File: config.mk
export PLATFORM = asap7
export DESIGN_NAME = player_ship
export DESIGN_NICKNAME = d
export VERILOG_FILES = /design/src/rtl/player_ship.sv
export SDC_FILE = /design/constraint.sdc
export NUM_CORES = 1
export LEC_CHECK = 0
export BUFFER_PORTS_ARGS = -buffer_cell BUFx2_ASAP7_75t_R
export CAP_MARGIN = 25
export CORE_MARGIN = 2
export CORE_UTILIZATION = 56
export CORNER = TC
export CTS_CLUSTER_SIZE = 12
export DETAILED_ROUTE_END_ITERATION = 8
export GPL_TIMING_DRIVEN = 0
export PLACE_DENSITY_LB_ADDON = 0.25
export SLEW_MARGIN = 20
export SYNTH_ARGS = -nofsm -noshare
export SYNTH_HDL_FRONTEND = slang
export SYNTH_SLANG_ARGS = --single-unit
export TNS_END_PERCENT = 10
File: constraint.sdc
# times in ps, capacitances in fF
create_clock -name clk -period 640 [get_ports clk]
set_input_delay 32 -clock clk [delete_from_list [all_inputs] [get_ports clk]]
set_output_delay 32 -clock clk [all_outputs]
set_load 5 [all_outputs]
File: src/rtl/player_ship.sv
// Player ship: frame-ticked motion with accelerate/coast/wall clamp, a
// hit -> explode -> respawn/dead life cycle, and a registered pixel
// classifier that draws the ship shape for the video scan.
module player_ship #(
    parameter int SCREEN_WIDTH   = 640,
    parameter int SHIP_WIDTH     = 60,
    parameter int SHIP_HEIGHT    = 30,
    parameter int V_OFFSET       = 10,
    parameter int H_OFFSET       = 10,
    parameter int RECT_PERCENT   = 15,
    parameter int ACCEL          = 2,
    parameter int MAX_SPEED      = 20,
    parameter int LIVES          = 3,
    parameter int EXPLODE_FRAMES = 32,
    parameter int INVULN_FRAMES  = 64,
    parameter int BLINK_SHIFT    = 2,
    parameter int NONE           = 7,
    parameter int BACKGROUND     = 0,
    parameter int SPACESHIP      = 1
) (
    input  logic              clk,
    input  logic              reset,
    input  logic              enable,
    input  logic              left,
    input  logic              right,
    input  logic              hit,
    input  logic [9:0]        hPos,
    input  logic [9:0]        vPos,
    output logic [9:0]        gunPosition,
    output logic [2:0]        color,
    output logic signed [7:0] speed,
    output logic [2:0]        lives,
    output logic              vulnerable,
    output logic              gameOver
);

    typedef enum logic [1:0] {ST_ALIVE, ST_EXPLODING, ST_RESPAWN, ST_DEAD} state_e;

    localparam logic signed [11:0] HALF_W  = 12'(SHIP_WIDTH / 2);
    localparam logic signed [11:0] XMIN_C  = 12'(H_OFFSET + SHIP_WIDTH / 2);
    localparam logic signed [11:0] XMAX_C  = 12'(SCREEN_WIDTH - H_OFFSET - SHIP_WIDTH / 2);
    localparam logic signed [11:0] ACC_C   = 12'(ACCEL);
    localparam logic signed [11:0] MAXS_C  = 12'(MAX_SPEED);
    localparam logic signed [11:0] RW_C    = 12'(SHIP_WIDTH * RECT_PERCENT / 100);
    localparam logic signed [11:0] VTOP_C  = 12'(V_OFFSET);
    localparam logic signed [11:0] VBOT_C  = 12'(V_OFFSET + SHIP_HEIGHT);
    localparam logic [9:0]         CENTER_C = 10'(SCREEN_WIDTH / 2);
    localparam logic [7:0]         CNT_EXP_C = 8'(EXPLODE_FRAMES - 1);
    localparam logic [7:0]         CNT_INV_C = 8'(INVULN_FRAMES - 1);
    localparam logic [2:0]         COL_NONE  = 3'(NONE);
    localparam logic [2:0]         COL_BG    = 3'(BACKGROUND);
    localparam logic [2:0]         COL_SHIP  = 3'(SPACESHIP);
    localparam logic [2:0]         LIVES_C   = 3'(LIVES);

    state_e            state_q, state_d;
    logic [9:0]        gun_q, gun_d;
    logic signed [7:0] speed_q, speed_d;
    logic [2:0]        lives_q, lives_d;
    logic [7:0]        cnt_q, cnt_d;
    logic [2:0]        color_q, color_d;

    logic signed [11:0] sp_cur_s, sp_acc_s, sp_sat_s, pos_raw_s, pos_fin_s, sp_fin_s;
    logic signed [11:0] hs_s, vs_s, gs_s, dx_s, adx_s;
    logic               in_box_s, shape_s;

    // Candidate next speed/position for a movement frame (used only when the FSM allows motion)
    always_comb begin
        sp_cur_s = {{4{speed_q[7]}}, speed_q};
        if (right && !left) begin
            sp_acc_s = sp_cur_s + ACC_C;
        end else if (left && !right) begin
            sp_acc_s = sp_cur_s - ACC_C;
        end else if (sp_cur_s > ACC_C) begin
            sp_acc_s = sp_cur_s - ACC_C;
        end else if (sp_cur_s < -ACC_C) begin
            sp_acc_s = sp_cur_s + ACC_C;
        end else begin
            sp_acc_s = 12'sd0;  // within one step of zero: stop without crossing
        end
        if (sp_acc_s > MAXS_C) begin
            sp_sat_s = MAXS_C;
        end else if (sp_acc_s < -MAXS_C) begin
            sp_sat_s = -MAXS_C;
        end else begin
            sp_sat_s = sp_acc_s;
        end
        pos_raw_s = $signed({2'b00, gun_q}) + sp_sat_s;
        if (pos_raw_s < XMIN_C) begin
            pos_fin_s = XMIN_C;
            sp_fin_s  = 12'sd0;
        end else if (pos_raw_s > XMAX_C) begin
            pos_fin_s = XMAX_C;
            sp_fin_s  = 12'sd0;
        end else begin
            pos_fin_s = pos_raw_s;
            sp_fin_s  = sp_sat_s;
        end
    end

    // Life-cycle FSM next state plus position, speed, lives and frame counter
    always_comb begin
        state_d = state_q;
        gun_d   = gun_q;
        speed_d = speed_q;
        lives_d = lives_q;
        cnt_d   = cnt_q;
        case (state_q)
            ST_ALIVE: begin
                if (hit) begin
                    // hit wins over a coincident frame tick: no movement this cycle
                    state_d = ST_EXPLODING;
                    speed_d = 8'sd0;
                    cnt_d   = CNT_EXP_C;
                    if (lives_q != 3'd0) begin
                        lives_d = lives_q - 3'd1;
                    end else begin
                        lives_d = lives_q;
                    end
                end else if (enable) begin
                    gun_d   = pos_fin_s[9:0];
                    speed_d = sp_fin_s[7:0];
                end else begin
                    state_d = ST_ALIVE;
                end
            end
            ST_EXPLODING: begin
                if (enable) begin
                    if (cnt_q == 8'd0) begin
                        if (lives_q == 3'd0) begin
                            state_d = ST_DEAD;
                        end else begin
                            state_d = ST_RESPAWN;
                            gun_d   = CENTER_C;
                            cnt_d   = CNT_INV_C;
                        end
                    end else begin
                        cnt_d = cnt_q - 8'd1;
                    end
                end else begin
                    state_d = ST_EXPLODING;
                end
            end
            ST_RESPAWN: begin
                if (enable) begin
                    gun_d   = pos_fin_s[9:0];
                    speed_d = sp_fin_s[7:0];
                    if (cnt_q == 8'd0) begin
                        state_d = ST_ALIVE;
                    end else begin
                        cnt_d = cnt_q - 8'd1;
                    end
                end else begin
                    state_d = ST_RESPAWN;
                end
            end
            ST_DEAD: begin
                state_d = ST_DEAD;
            end
            default: begin
                state_d = ST_ALIVE;
            end
        endcase
    end

    // Pixel classification for the current scan position
    always_comb begin
        hs_s     = $signed({2'b00, hPos});
        vs_s     = $signed({2'b00, vPos});
        gs_s     = $signed({2'b00, gun_q});
        dx_s     = hs_s - gs_s;
        adx_s    = (dx_s < 12'sd0) ? -dx_s : dx_s;
        in_box_s = (vs_s > VTOP_C) && (vs_s < VBOT_C) &&
                   (hs_s > gs_s - HALF_W) && (hs_s < gs_s + HALF_W);
        shape_s  = ((hs_s - (gs_s - HALF_W)) <= RW_C) ||
                   (((gs_s + HALF_W) - hs_s) <= RW_C) ||
                   (vs_s == VTOP_C + 12'sd1) ||
                   ((adx_s < (VBOT_C - vs_s)) && (dx_s != 12'sd0));
        color_d  = COL_NONE;
        if (!in_box_s) begin
            color_d = COL_NONE;
        end else begin
            case (state_q)
                ST_ALIVE:     color_d = shape_s ? COL_SHIP : COL_BG;
                ST_EXPLODING: color_d = (hPos[0] ^ vPos[0] ^ cnt_q[0]) ? COL_SHIP : COL_BG;
                ST_RESPAWN:   color_d = (!cnt_q[BLINK_SHIFT] && shape_s) ? COL_SHIP : COL_BG;
                ST_DEAD:      color_d = COL_NONE;
                default:      color_d = COL_NONE;
            endcase
        end
    end

    // State, motion and life registers
    always_ff @(posedge clk or posedge reset) begin
        if (reset) begin
            state_q <= ST_ALIVE;
            gun_q   <= CENTER_C;
            speed_q <= 8'sd0;
            lives_q <= LIVES_C;
            cnt_q   <= 8'd0;
        end else begin
            state_q <= state_d;
            gun_q   <= gun_d;
            speed_q <= speed_d;
            lives_q <= lives_d;
            cnt_q   <= cnt_d;
        end
    end

    // Pixel colour register (one-cycle latency from hPos/vPos)
    always_ff @(posedge clk or posedge reset) begin
        if (reset) begin
            color_q <= COL_NONE;
        end else begin
            color_q <= color_d;
        end
    end

    assign gunPosition = gun_q;
    assign speed       = speed_q;
    assign lives       = lives_q;
    assign color       = color_q;
    assign vulnerable  = (state_q == ST_ALIVE);
    assign gameOver    = (state_q == ST_DEAD);

endmodule

==> results of run 1 <==
-- state kept, by name, indices dropped and copies added (netlist names) --
name / flops
gunPosition: 10
cnt_q: 8
speed: 8
lives: 3
color: 2
state_q: 2
-- worst max-delay path: stages (launching register included) --
cell and delay, ps:
DFFASRHQNx1 72, BUFx3 28, OR4x1 40, BUFx3 26
AOI211x1 14, OA21x2 26, OR2x2 22, OA21x2 26
AOI21x1 14, OR3x2 41, NOR2x2 15, FAx1 24
AO31x2 30, AO221x2 43, OR3x1 38, AO21x1 27
AND2x2 24, AND4x2 23, OR4x1 44, BUFx3 30
OAI22x1 14
-- Yosys cell counts (all sizes together), types with 5 or more instances --
| cell type | count | area share, % |
|---|---|---|
| INV | 68 | 3.6 |
| XNOR2 | 59 | 11 |
| AO21 | 44 | 4.7 |
| AND2 | 42 | 4.4 |
| BUF | 41 | 3.8 |
| OA21 | 40 | 4.9 |
| MAJ | 36 | 5.7 |
| NAND2 | 36 | 3.8 |
| DFFASRHQN | 33 | 15 |
| AND3 | 28 | 3.0 |
| OR3 | 28 | 3.0 |
| OR2 | 23 | 2.4 |
| NOR2 | 22 | 2.3 |
| XOR2 | 20 | 3.9 |
| OA211 | 19 | 2.7 |
| AND4 | 16 | 2.0 |
| OAI22 | 15 | 2.6 |
| OR4 | 15 | 1.8 |
| OAI21 | 13 | 1.8 |
| AOI21 | 9 | 1.3 |
| AO221 | 8 | 1.4 |
| AO32 | 8 | 1.1 |
| AOI211 | 8 | 1.7 |
| FA | 7 | 1.7 |
| AOI221 | 6 | 1.5 |
| OR5 | 5 | 0.70 |
-- power by group through the flow --
stage	Clock, mW	Combinational (mW)	Sequential (mW)
after floorplan	0	0.0829	0.0635
after global placement	0	0.0931	0.0639
after detailed placement	0	0.0947	0.0641
after CTS	0.0514	0.0987	0.0625
after global routing	0.0537	0.104	0.0629
final	0.0512	0.101	0.0625
-- stage by stage --
stage	setup TNS [ps]	instance area (µm²)	util [%]	worst slack, ps
2_1_floorplan	-382	84.2	-	-35.2
3_3_place_gp	-1091	90.3	62.8	-78.7
3_5_place_dp	-1225	90.3	62.8	-86.9
4_1_cts	-49.4	95.5	66.5	-6.27
5_1_grt	-229	96.7	67.3	-18.0
6_report	-9.65	96.7	67.3	-2.28
-- worst max-delay path by stage --
stage                                     startpoint  cells past startpoint  slack [ps]                    endpoint
after detailed placement        speed[4]$_DFFE_PP0P_                     20         -87        speed[1]$_DFFE_PP0P_
after global placement          speed[4]$_DFFE_PP0P_                     20         -79        speed[1]$_DFFE_PP0P_
after floorplan                 speed[4]$_DFFE_PP0P_                     20         -35        speed[4]$_DFFE_PP0P_
after CTS                 gunPosition[0]$_DFFE_PP0P_                     22          -6          color[0]$_DFF_PP1_
after global routing            speed[2]$_DFFE_PP0P_                     21         -18  gunPosition[0]$_DFFE_PP0P_
final                           speed[1]$_DFFE_PP0P_                     20          -2        speed[0]$_DFFE_PP0P_
-- layout make-up --
class                      instances  area share, %
tap                               88           2.65
sequential                        33           12.9
multi-input combinational        543           67.0
buffer                            40           3.41
timing repair buffer              97           8.30
clock buffer                       8           1.10
inverter                          68           3.14
tie                               33           1.49
-- metal layers --
metal	vias to the layer above	global-route usage, %	wire, µm
M6	0	0	0
M1	2677	-	-
M7	-	0	0
M4	51	1.58	180
M5	0	1.34	45
M2	3897	18.2	645
M3	412	19.4	1030
-- kinds of logic after synthesis --
| logic type | count (synthesis) | share of synthesized area [%] |
|---|---|---|
| DFF | 33 | 15.1 |
| other | 1 | 0.0528 |
| and+or+nand+nor | 223 | 24.8 |
| buffers and inverters | 109 | 7.41 |
| AOI/OAI and AO/OA | 198 | 29.9 |
| xor gates and xnor gates | 79 | 15.3 |
| adders and majority gates | 43 | 7.43 |
-- repair_timing --
action / CTS / global route
setup endpoints to repair: 17 / 17
gates resized for setup: 18 / 9
cloned: 1 / 0
setup buffers: 39 / 9
hold buffers: 0 / 0
pin swaps: 30 / 20
==> results.py, run 1 <==
metrics = {
    "outcome": {
        "outcome": "complete, but fails checks",
        "failed_checks": "negative setup slack",
    },
    "grt": {
        "grt_pass1_wl_mm": 3.06,
        "grt_max_degree": 34,
        "grt.total_usage_pct": 8.50,
        "gr-total-overflow": 0,
        "grt_pass1_vias": 6439,
    },
    "critical_path": {
        "required_ps": 676,
        "arrival_ps": 679,
        "path_class": "reg2reg",
        "worstReg2RegStart": "speed[1]$_DFFE_PP0P_",
        "crit_path_start_kind": "register",
        "path_max_fanout": 5,
        "r2r-end": "speed[0]$_DFFE_PP0P_",
        "reg2reg_slack_ps": -2,
        "ff2ff_path_depth": 20,
        "critPathCaptureType": "register",
    },
    "floorplanning": {
        "die_area_um2": 261,
        "design.core.area_um2": 144,
        "die_x_um": 16.2,
        "start_util_pct": 57.6,
        "io_pins": 52,
        "die_h_um": 16.2,
        "rows": 44,
    },
    "timing": {
        "relSlewSlack_pct": 50.9,
        "final_hold_viol_count": 0,
        "max_freq_ghz": 1.56,
        "fin_hold_ws_ps": 7.78,
        "period_share_pct": 100,
        "setup_ws_ps": -2.28,
        "fin_skew_ps": 3.90,
        "final-max-slew-violation-count": 0,
        "worstMarginPinSlew_ps": 157,
        "setup_violations": 7,
        "grt_setup_unrepaired": "yes",
        "fin_crit_ps": 642,
    },
    "synthesis": {
        "ys_ff_latch": 33,
        "netlist_instances": 686,
        "syn_area_um2": 82.8,
        "yosys_warnings": 1,
        "synth_cell_type_count": 46,
        "synth-main-ff-cell": "DFFASRHQNx1",
        "syn_avg_cell_area_um2": 0.121,
        "ys_seq_area_share_pct": 15.1,
        "synthArstFlopShare_pct": 100,
    },
    "cells_and_area": {
        "final_cell_mix": "BUFx2, INVx1, XNOR2x2",
        "drive_gt1_share_pct": 51.5,
        "final_cells": 910,
        "nFillCells": 728,
        "n_antenna_cell": 0,
        "regArea_um2": 12.5,
        "multi_input_area_um2": 64.7,
        "syn_to_final_growth_pct": 16.7,
        "layout_commonest_cell": "BUFx2",
        "fin_nets": 854,
    },
    "power_and_ir_drop": {
        "cellInternalPower_mw": 0.143,
        "pwr-share-seq_pct": 29.2,
        "p_leak_nw": 92.0,
        "p_comb_share_pct": 47.0,
        "switching_share_pct": 33.3,
        "power_mw": 0.214,
        "pwr-share-clk_pct": 23.9,
        "p_sw_mw": 0.0713,
        "power_density_nw_per_um2": 2220,
        "vdd_ir_drop_max_mv": 1.16,
    },
    "clock_tree": {
        "clk_pin_slew_ps": 21,
        "cts.path.max_buffers": 2,
        "cts_tree": "built",
        "root_buffer": "BUFx4",
        "insertion_delay_ps": 55,
        "cts_sinks": 33,
        "ctsHtreeMaxLevel": 2,
        "cts_made_buffers": 5,
    },
    "placement": {
        "gp_congestion": 0.580,
        "placedCellCount": 854,
        "io_buffers": 48,
        "dpl.hpwl_mm": 1.49,
    },
    "routing": {
        "ant_nets": 0,
        "drcViolationCount": 0,
        "vias_per_cell": 7.73,
        "drt_first_pass_iters": 4,
        "vias": 7037,
        "drt_iter0_markers": 211,
        "wl_mm": 1.90,
        "drt-wirelength-per-cell_um": 2.09,
    },
    "min_path": {
        "hold_class": "in2async",
    },
    "run": {
        "max_cap_violations": 0,
    },
}
(Power assumes the default switching activity.)
==> run 2, diff against run 1 <==
--- a/config.mk
+++ b/config.mk
@@ -5,6 +5,7 @@
 export SDC_FILE = /design/constraint.sdc
 export NUM_CORES = 1
 export LEC_CHECK = 0
+export ABC_AREA = 1
 export BUFFER_PORTS_ARGS = -buffer_cell BUFx2_ASAP7_75t_R
 export CAP_MARGIN = 25
 export CORE_MARGIN = 2
==> results.py, run 2 <==
metrics = {
    "outcome": {
        "outcome": "completed",
    },
    "clock_tree": {
        "clk_pin_slew_ps": 21,
        "cts_sinks": 33,
        "ctsHtreeMaxLevel": 2,
        "holdBufCountCts": 0,
        "insertion_delay_ps": 55,
        "cts.path.max_buffers": 2,
        "cts_made_buffers": 5,
        "root_buffer": "BUFx4",
        "cts_tree": "built",
    },
    "critical_path": {
        "reg2reg_slack_ps": 9,
        "max_stage_delay_ps": 69,
        "critPathCaptureType": "register",
        "path_class": "reg2reg",
        "arrival_ps": 667,
        "cp_cell_sequence": "BUFx3 -> NAND2x2 -> NOR2x2 -> AOI21x1 -> AOI21x1 -> OAI21x1 -> OAI21x1 -> AND3x4 -> INVx1 -> OAI21x1 -> BUFx3 -> NAND2x1 -> XOR2x1 -> NAND2x1 -> OAI21x1 -> AOI21x1 -> OAI21x1 -> XOR2x2 -> OAI21x1 -> NOR2x2 -> OR3x2 -> OAI21x1",
        "worstReg2RegStart": "speed[1]$_DFFE_PP0P_",
        "cpMaxStageDelayCell": "DFFASRHQNx1",
        "cpLargestDelayFamily": "compound AO/OA/AOI/OAI gates",
        "crit_path_start_kind": "register",
        "required_ps": 676,
        "r2r-end": "gunPosition[1]$_DFFE_PP0P_",
        "critical_path.most_common_cell": "OAI21x1",
        "ff2ff_path_depth": 22,
        "path_max_fanout": 6,
        "crit_buf_inv": 3,
    },
    "cells_and_area": {
        "regArea_um2": 12.5,
        "multi_input_area_um2": 62.9,
        "nFillCells": 759,
        "largest_register_ffs": 10,
        "fin_nets": 910,
        "syn_to_final_growth_pct": 14.9,
        "n_antenna_cell": 0,
        "design_area_um2": 94.9,
        "drive_gt1_share_pct": 34.7,
        "final_cells": 966,
        "final_cell_mix": "INVx1, NAND2x1, NOR2x1",
        "layout_commonest_cell": "INVx1",
        "post-route-util_pct": 66.1,
    },
    "power_and_ir_drop": {
        "switching_share_pct": 52.5,
        "cellInternalPower_mw": 0.643,
        "p_comb_share_pct": 89.5,
        "pwr-share-seq_pct": 7.3,
        "vdd_ir_drop_max_mv": 4.47,
        "power_density_nw_per_um2": 14300,
        "p_sw_mw": 0.710,
        "p_leak_nw": 75.4,
        "power_mw": 1.35,
        "pwr-share-clk_pct": 3.1,
    },
    "floorplanning": {
        "die_h_um": 16.1,
        "design.core.area_um2": 144,
        "rows": 44,
        "start_util_pct": 57.5,
        "io_pins": 52,
        "die_area_um2": 261,
        "die_x_um": 16.1,
    },
    "synthesis": {
        "yosys_warnings": 1,
        "yosysMostFrequentCell": "INVx1",
        "synthArstFlopShare_pct": 100,
        "synth-main-ff-cell": "DFFASRHQNx1",
        "ys_seq_area_share_pct": 15.1,
        "synth_area_leaders": "DFFASRHQNx1, XOR2x2, NAND2x1",
        "ys_ff_latch": 33,
        "synth_compound_area_share_pct": 25.4,
        "yosys.area.top_type_share_pct": 15.1,
        "synth-simple-area-share_pct": 34.2,
        "netlist_instances": 750,
        "syn_area_um2": 82.7,
        "synth_common_cells": "INVx1, NAND2x1, NOR2x1",
        "synth_comb_area_leader": "simple AND/OR/NAND/NOR gates",
        "syn_avg_cell_area_um2": 0.110,
        "yosys.area.top_type": "DFFASRHQNx1",
        "synth_cell_type_count": 42,
        "synthAdderAreaFrac_pct": 1.89,
        "synth_xor_area_share_pct": 14.2,
    },
    "min_path": {
        "hold_class": "in2async",
    },
    "routing": {
        "vias_per_cell": 6.58,
        "drt_iter0_markers": 92,
        "drt_first_pass_iters": 4,
        "vias": 6352,
        "wl_mm": 1.66,
        "drcViolationCount": 0,
        "ant_nets": 0,
        "drt-wirelength-per-cell_um": 1.72,
    },
    "timing": {
        "setup_violations": 0,
        "final-max-slew-violation-count": 0,
        "final_hold_viol_count": 0,
        "relSlewSlack_pct": 51.9,
        "fin_skew_ps": 3.24,
        "setup_ws_ps": 8.93,
        "fin_crit_ps": 631,
        "fin_hold_ws_ps": 9.93,
        "tns_ps": 0,
        "worstMarginPinSlew_ps": 154,
        "grt_setup_unrepaired": "yes",
        "period_share_pct": 98.6,
        "max_freq_ghz": 1.58,
    },
    "placement": {
        "gp_congestion": 0.589,
        "io_buffers": 50,
        "dpl_worst_slack_ps": -71.3,
        "placed_area_um2": 90.3,
        "placedCellCount": 920,
        "dpl.hpwl_mm": 1.40,
    },
    "grt": {
        "gr-total-overflow": 0,
        "grt_pass1_vias": 6122,
        "grt_pass1_wl_mm": 2.76,
        "grt.total_usage_pct": 7.78,
        "grt_max_degree": 34,
    },
    "run": {
        "max_cap_violations": 0,
    },
}
==> run 2: cell count changes after synthesis, sizes merged, moves of 15 or more <==
cell / before / now
NAND2: 36 / 85
OAI21: 13 / 56
AOI21: 9 / 41
AND2: 42 / 57
NOR2: 22 / 75
OA21: 40 / 13
XNOR2: 59 / 11
BUF: 41 / 17
XOR2: 20 / 62
MAJ: 36 / 1
INV: 68 / 135
OA211: 19 / 3
==> run 2: kinds of logic after synthesis <==
logic type	count (synthesis)
AO/OA/AOI/OAI	189
buffers and inverters	152
flip-flops	33
XOR/XNOR	73
AND/OR/NAND/NOR	294
other	1
adder cells (fa/ha/maj)	8
==> run 2: power groups by stage <==
stage | clock network (mW) | registers (mW) | logic (mW)
floorplan | 0 | 0.103 | 0.998
global placement | 0 | 0.105 | 1.09
detailed placement | 0 | 0.105 | 1.10
CTS | 0.0428 | 0.0995 | 1.17
global route | 0.0448 | 0.101 | 1.27
finish | 0.0422 | 0.0993 | 1.21
==> run 2: worst register-to-register path, stage by stage, from the launching register on <==
cell and delay (ps):
DFFASRHQNx1 69, BUFx3 28, NAND2x2 16, NOR2x2 13
AOI21x1 24, AOI21x1 33, OAI21x1 29, OAI21x1 22
AND3x4 31, INVx1 11, OAI21x1 14, BUFx3 28
NAND2x1 27, XOR2x1 39, NAND2x1 15, OAI21x1 22
AOI21x1 18, OAI21x1 24, XOR2x2 34, OAI21x1 24
NOR2x2 25, OR3x2 48, OAI21x1 18
==> run 2: worst max path at each step <==
stage                                    start                          to  slack (ps)  depth (start not counted)
after floorplan           speed[1]$_DFFE_PP0P_  gunPosition[3]$_DFFE_PP0P_         -21                         23
after global placement    speed[1]$_DFFE_PP0P_  gunPosition[3]$_DFFE_PP0P_         -59                         24
after detailed placement  speed[1]$_DFFE_PP0P_  gunPosition[3]$_DFFE_PP0P_         -71                         24
after CTS                 speed[1]$_DFFE_PP0P_  gunPosition[3]$_DFFE_PP0P_           1                         27
after global routing      speed[1]$_DFFE_PP0P_  gunPosition[1]$_DFFE_PP0P_         -18                         27
final                     speed[1]$_DFFE_PP0P_  gunPosition[1]$_DFFE_PP0P_           9                         22
==> run 2: routing by layer <==
| layer | wire length (µm) | global-route usage (%) | vias to the layer above |
|---|---|---|---|
| M2 | 553 | 15.2 | 3418 |
| M1 | - | - | 2613 |
| M6 | 0 | 0 | 0 |
| M5 | 49 | 1.50 | 0 |
| M3 | 928 | 18.6 | 279 |
| M4 | 133 | 1.74 | 42 |
| M7 | 0 | 0 | - |
==> run 2: area by class of cell <==
class | instances | share of cell area, %
clock buffers | 7 | 0.799
clock inverters | 1 | 0.0768
flip-flops and latches | 33 | 13.2
multi-input cells | 565 | 66.2
plain buffers | 17 | 1.55
tie cells | 33 | 1.52
repair buffers | 87 | 7.49
inverters | 135 | 6.48
well taps | 88 | 2.70
==> run 2: what timing repair did <==
action | CTS | global route
endpoints found under the setup margin | 16 | 17
cloned | 1 | 0
pin swaps | 23 | 21
setup buffers | 22 | 15
resized for setup | 4 | 3
==> run 3, diff against run 2 <==
--- a/config.mk
+++ b/config.mk
@@ -8,6 +8,7 @@
 export ABC_AREA = 1
 export BUFFER_PORTS_ARGS = -buffer_cell BUFx2_ASAP7_75t_R
 export CAP_MARGIN = 25
+export CORE_ASPECT_RATIO = 1.1
 export CORE_MARGIN = 2
 export CORE_UTILIZATION = 56
 export CORNER = TC
==> constraint.sdc (replaced) <==
# times in ps, capacitances in fF
create_clock -name clk -period 640 [get_ports clk]
set_input_delay 128 -clock clk [delete_from_list [all_inputs] [get_ports clk]]
set_output_delay 128 -clock clk [all_outputs]
set_load 5 [all_outputs]
==> results.py, run 3 (synthesis gave the netlist of run 2 again) <==
metrics = {
    "critical_path": {
        "r2r-end": "gunPosition[3]$_DFFE_PP0P_",
        "required_ps": 681,
        "path_class": "reg2reg",
        "cpMaxStageDelayCell": "DFFASRHQNx1",
        "max_stage_delay_ps": 67,
        "arrival_ps": 681,
        "critPathCaptureType": "register",
        "ff2ff_path_depth": 26,
        "worstReg2RegStart": "speed[1]$_DFFE_PP0P_",
        "reg2reg_slack_ps": 0.1,
        "critical_path.most_common_cell": "OAI21x1",
        "crit_path_start_kind": "register",
        "path_max_fanout": 5,
    },
    "timing": {
        "grt_setup_unrepaired": "yes",
        "setup_violations": 0,
        "period_share_pct": 100,
        "final_hold_viol_count": 0,
        "final-max-slew-violation-count": 0,
        "max_freq_ghz": 1.56,
        "fin_hold_ws_ps": 56.3,
        "relSlewSlack_pct": 50.1,
        "fin_skew_ps": 3.68,
        "worstMarginPinSlew_ps": 160,
        "fin_crit_ps": 640,
    },
    "power_and_ir_drop": {
        "vdd_ir_drop_max_mv": 4.49,
        "p_leak_nw": 75.3,
        "power_density_nw_per_um2": 14200,
        "power_mw": 1.35,
    },
    "grt": {
        "grt_max_degree": 34,
        "grt.total_usage_pct": 7.78,
        "gr-total-overflow": 0,
        "grt_pass1_wl_mm": 2.75,
        "grt_pass1_vias": 6126,
    },
    "clock_tree": {
        "insertion_delay_ps": 57,
        "clk_pin_slew_ps": 25,
        "cts.path.max_buffers": 2,
        "cts_sinks": 33,
        "root_buffer": "BUFx4",
        "cts_tree": "built",
        "cts_made_buffers": 5,
        "ctsHtreeMaxLevel": 2,
    },
    "routing": {
        "drt_iter0_markers": 101,
        "drt-m2-wl_um": 552,
        "vias_per_cell": 6.64,
        "ant_nets": 0,
        "m3_wirelength_um": 966,
        "drt-wirelength-per-cell_um": 1.73,
        "drt_first_pass_iters": 3,
        "vias": 6430,
        "wl_mm": 1.68,
        "m4RoutedLength_um": 116,
        "drcViolationCount": 0,
    },
    "placement": {
        "placed_area_um2": 90.6,
        "gp_congestion": 0.566,
        "io_buffers": 50,
        "dpl.hpwl_mm": 1.38,
        "placedCellCount": 924,
    },
    "outcome": {
        "outcome": "completed",
    },
    "cells_and_area": {
        "final_cells": 969,
        "n_antenna_cell": 0,
        "design_area_um2": 95.0,
        "post-route-util_pct": 66.5,
        "fin_nets": 909,
        "layout_commonest_cell": "INVx1",
        "final_cell_mix": "INVx1, NAND2x1, NOR2x1",
        "drive_gt1_share_pct": 34.9,
        "largest_register_ffs": 10,
        "syn_to_final_growth_pct": 15.0,
    },
    "min_path": {
        "hold_end": "cnt_q[4]$_DFFE_PP0P_",
        "hold_class": "reg2reg",
        "holdCritStartpoint": "cnt_q[4]$_DFFE_PP0P_",
        "holdPathStages": 1,
    },
    "floorplanning": {
        "die_area_um2": 261,
        "start_util_pct": 57.9,
        "design.core.area_um2": 143,
        "io_pins": 52,
        "rows": 46,
        "die_h_um": 16.7,
        "die_x_um": 15.6,
    },
    "run": {
        "max_cap_violations": 0,
    },
}
run 3: cell types whose count changed in the layout (fill, tap and decap cells not counted):
| cell | before | now |
|---|---|---|
| BUFx6f | 6 | 7 |
| BUFx3 | 36 | 35 |
| INVx3 | 1 | 2 |
| BUFx8 | 1 | 0 |
| INVx4 | 0 | 4 |
| BUFx4f | 1 | 0 |
| INVx1 | 121 | 119 |
| BUFx2 | 62 | 61 |
| INVx2 | 13 | 12 |
run 3: power breakdown:
group          internal (mW)  total [mW]  switching [mW]
logic                  0.539        1.21           0.674
clock network         0.0164      0.0411          0.0247
registers             0.0796      0.0995          0.0199
total                  0.635        1.35           0.718
run 3: per-stage QoR:
stage / worst slack, ps / TNS (ps)
2_1_floorplan: -36.8 / -378
3_3_place_gp: -83.9 / -1155
3_5_place_dp: -95.3 / -1310
4_1_cts: 0.970 / 0
5_1_grt: -20.0 / -198
6_report: 0.105 / 0
run 3: cell type report:
cell class / instances / area, µm²
Sequential cell: 33 / 12.5
Timing Repair Buffer: 86 / 7.03
Buffer: 17 / 1.50
Fill cell: 791 / 47.8
Tap cell: 92 / 2.68
Clock buffer: 5 / 0.510
Inverter: 135 / 6.24
Clock inverter: 3 / 0.262
Multi-Input combinational cell: 565 / 62.9
Tie cell: 33 / 1.44
run 3: repair_timing:
action	4_1_cts	5_1_grt
setup endpoints to repair	16	17
resized for setup	3	5
setup buffers	26	10
cloned	1	0
pin swaps	22	22
hold buffers	0	0
run 3: how the worst max path moves through the flow:
stage                            endpoint  depth (start not counted)                 start
4_1_cts        gunPosition[3]$_DFFE_PP0P_                         25  speed[4]$_DFFE_PP0P_
5_1_grt        gunPosition[3]$_DFFE_PP0P_                         26  speed[2]$_DFFE_PP0P_
3_5_place_dp   gunPosition[3]$_DFFE_PP0P_                         24                  left
3_3_place_gp   gunPosition[3]$_DFFE_PP0P_                         25                  left
2_1_floorplan  gunPosition[3]$_DFFE_PP0P_                         24  speed[1]$_DFFE_PP0P_
6_report       gunPosition[3]$_DFFE_PP0P_                         26  speed[1]$_DFFE_PP0P_
run 3: worst max-delay path: cells and delay by family (launching register included):
family | cells | cell delay (ps)
buffers and inverters | 5 | 83
DFF | 1 | 67
and+or+nand+nor | 9 | 212
AOI/OAI and AO/OA | 11 | 222
adders and majority gates | 1 | 33
run 3: layer usage:
metal | share of wire (%) | vias to the layer above | GRT usage, %
M4 | 6.9 | 39 | 1.62
M3 | 58 | 241 | 18.9
M6 | 0 | 0 | 0
M5 | 2.5 | 2 | 1.59
M2 | 33 | 3537 | 14.8
M7 | 0 | - | 0
M1 | - | 2611 | -
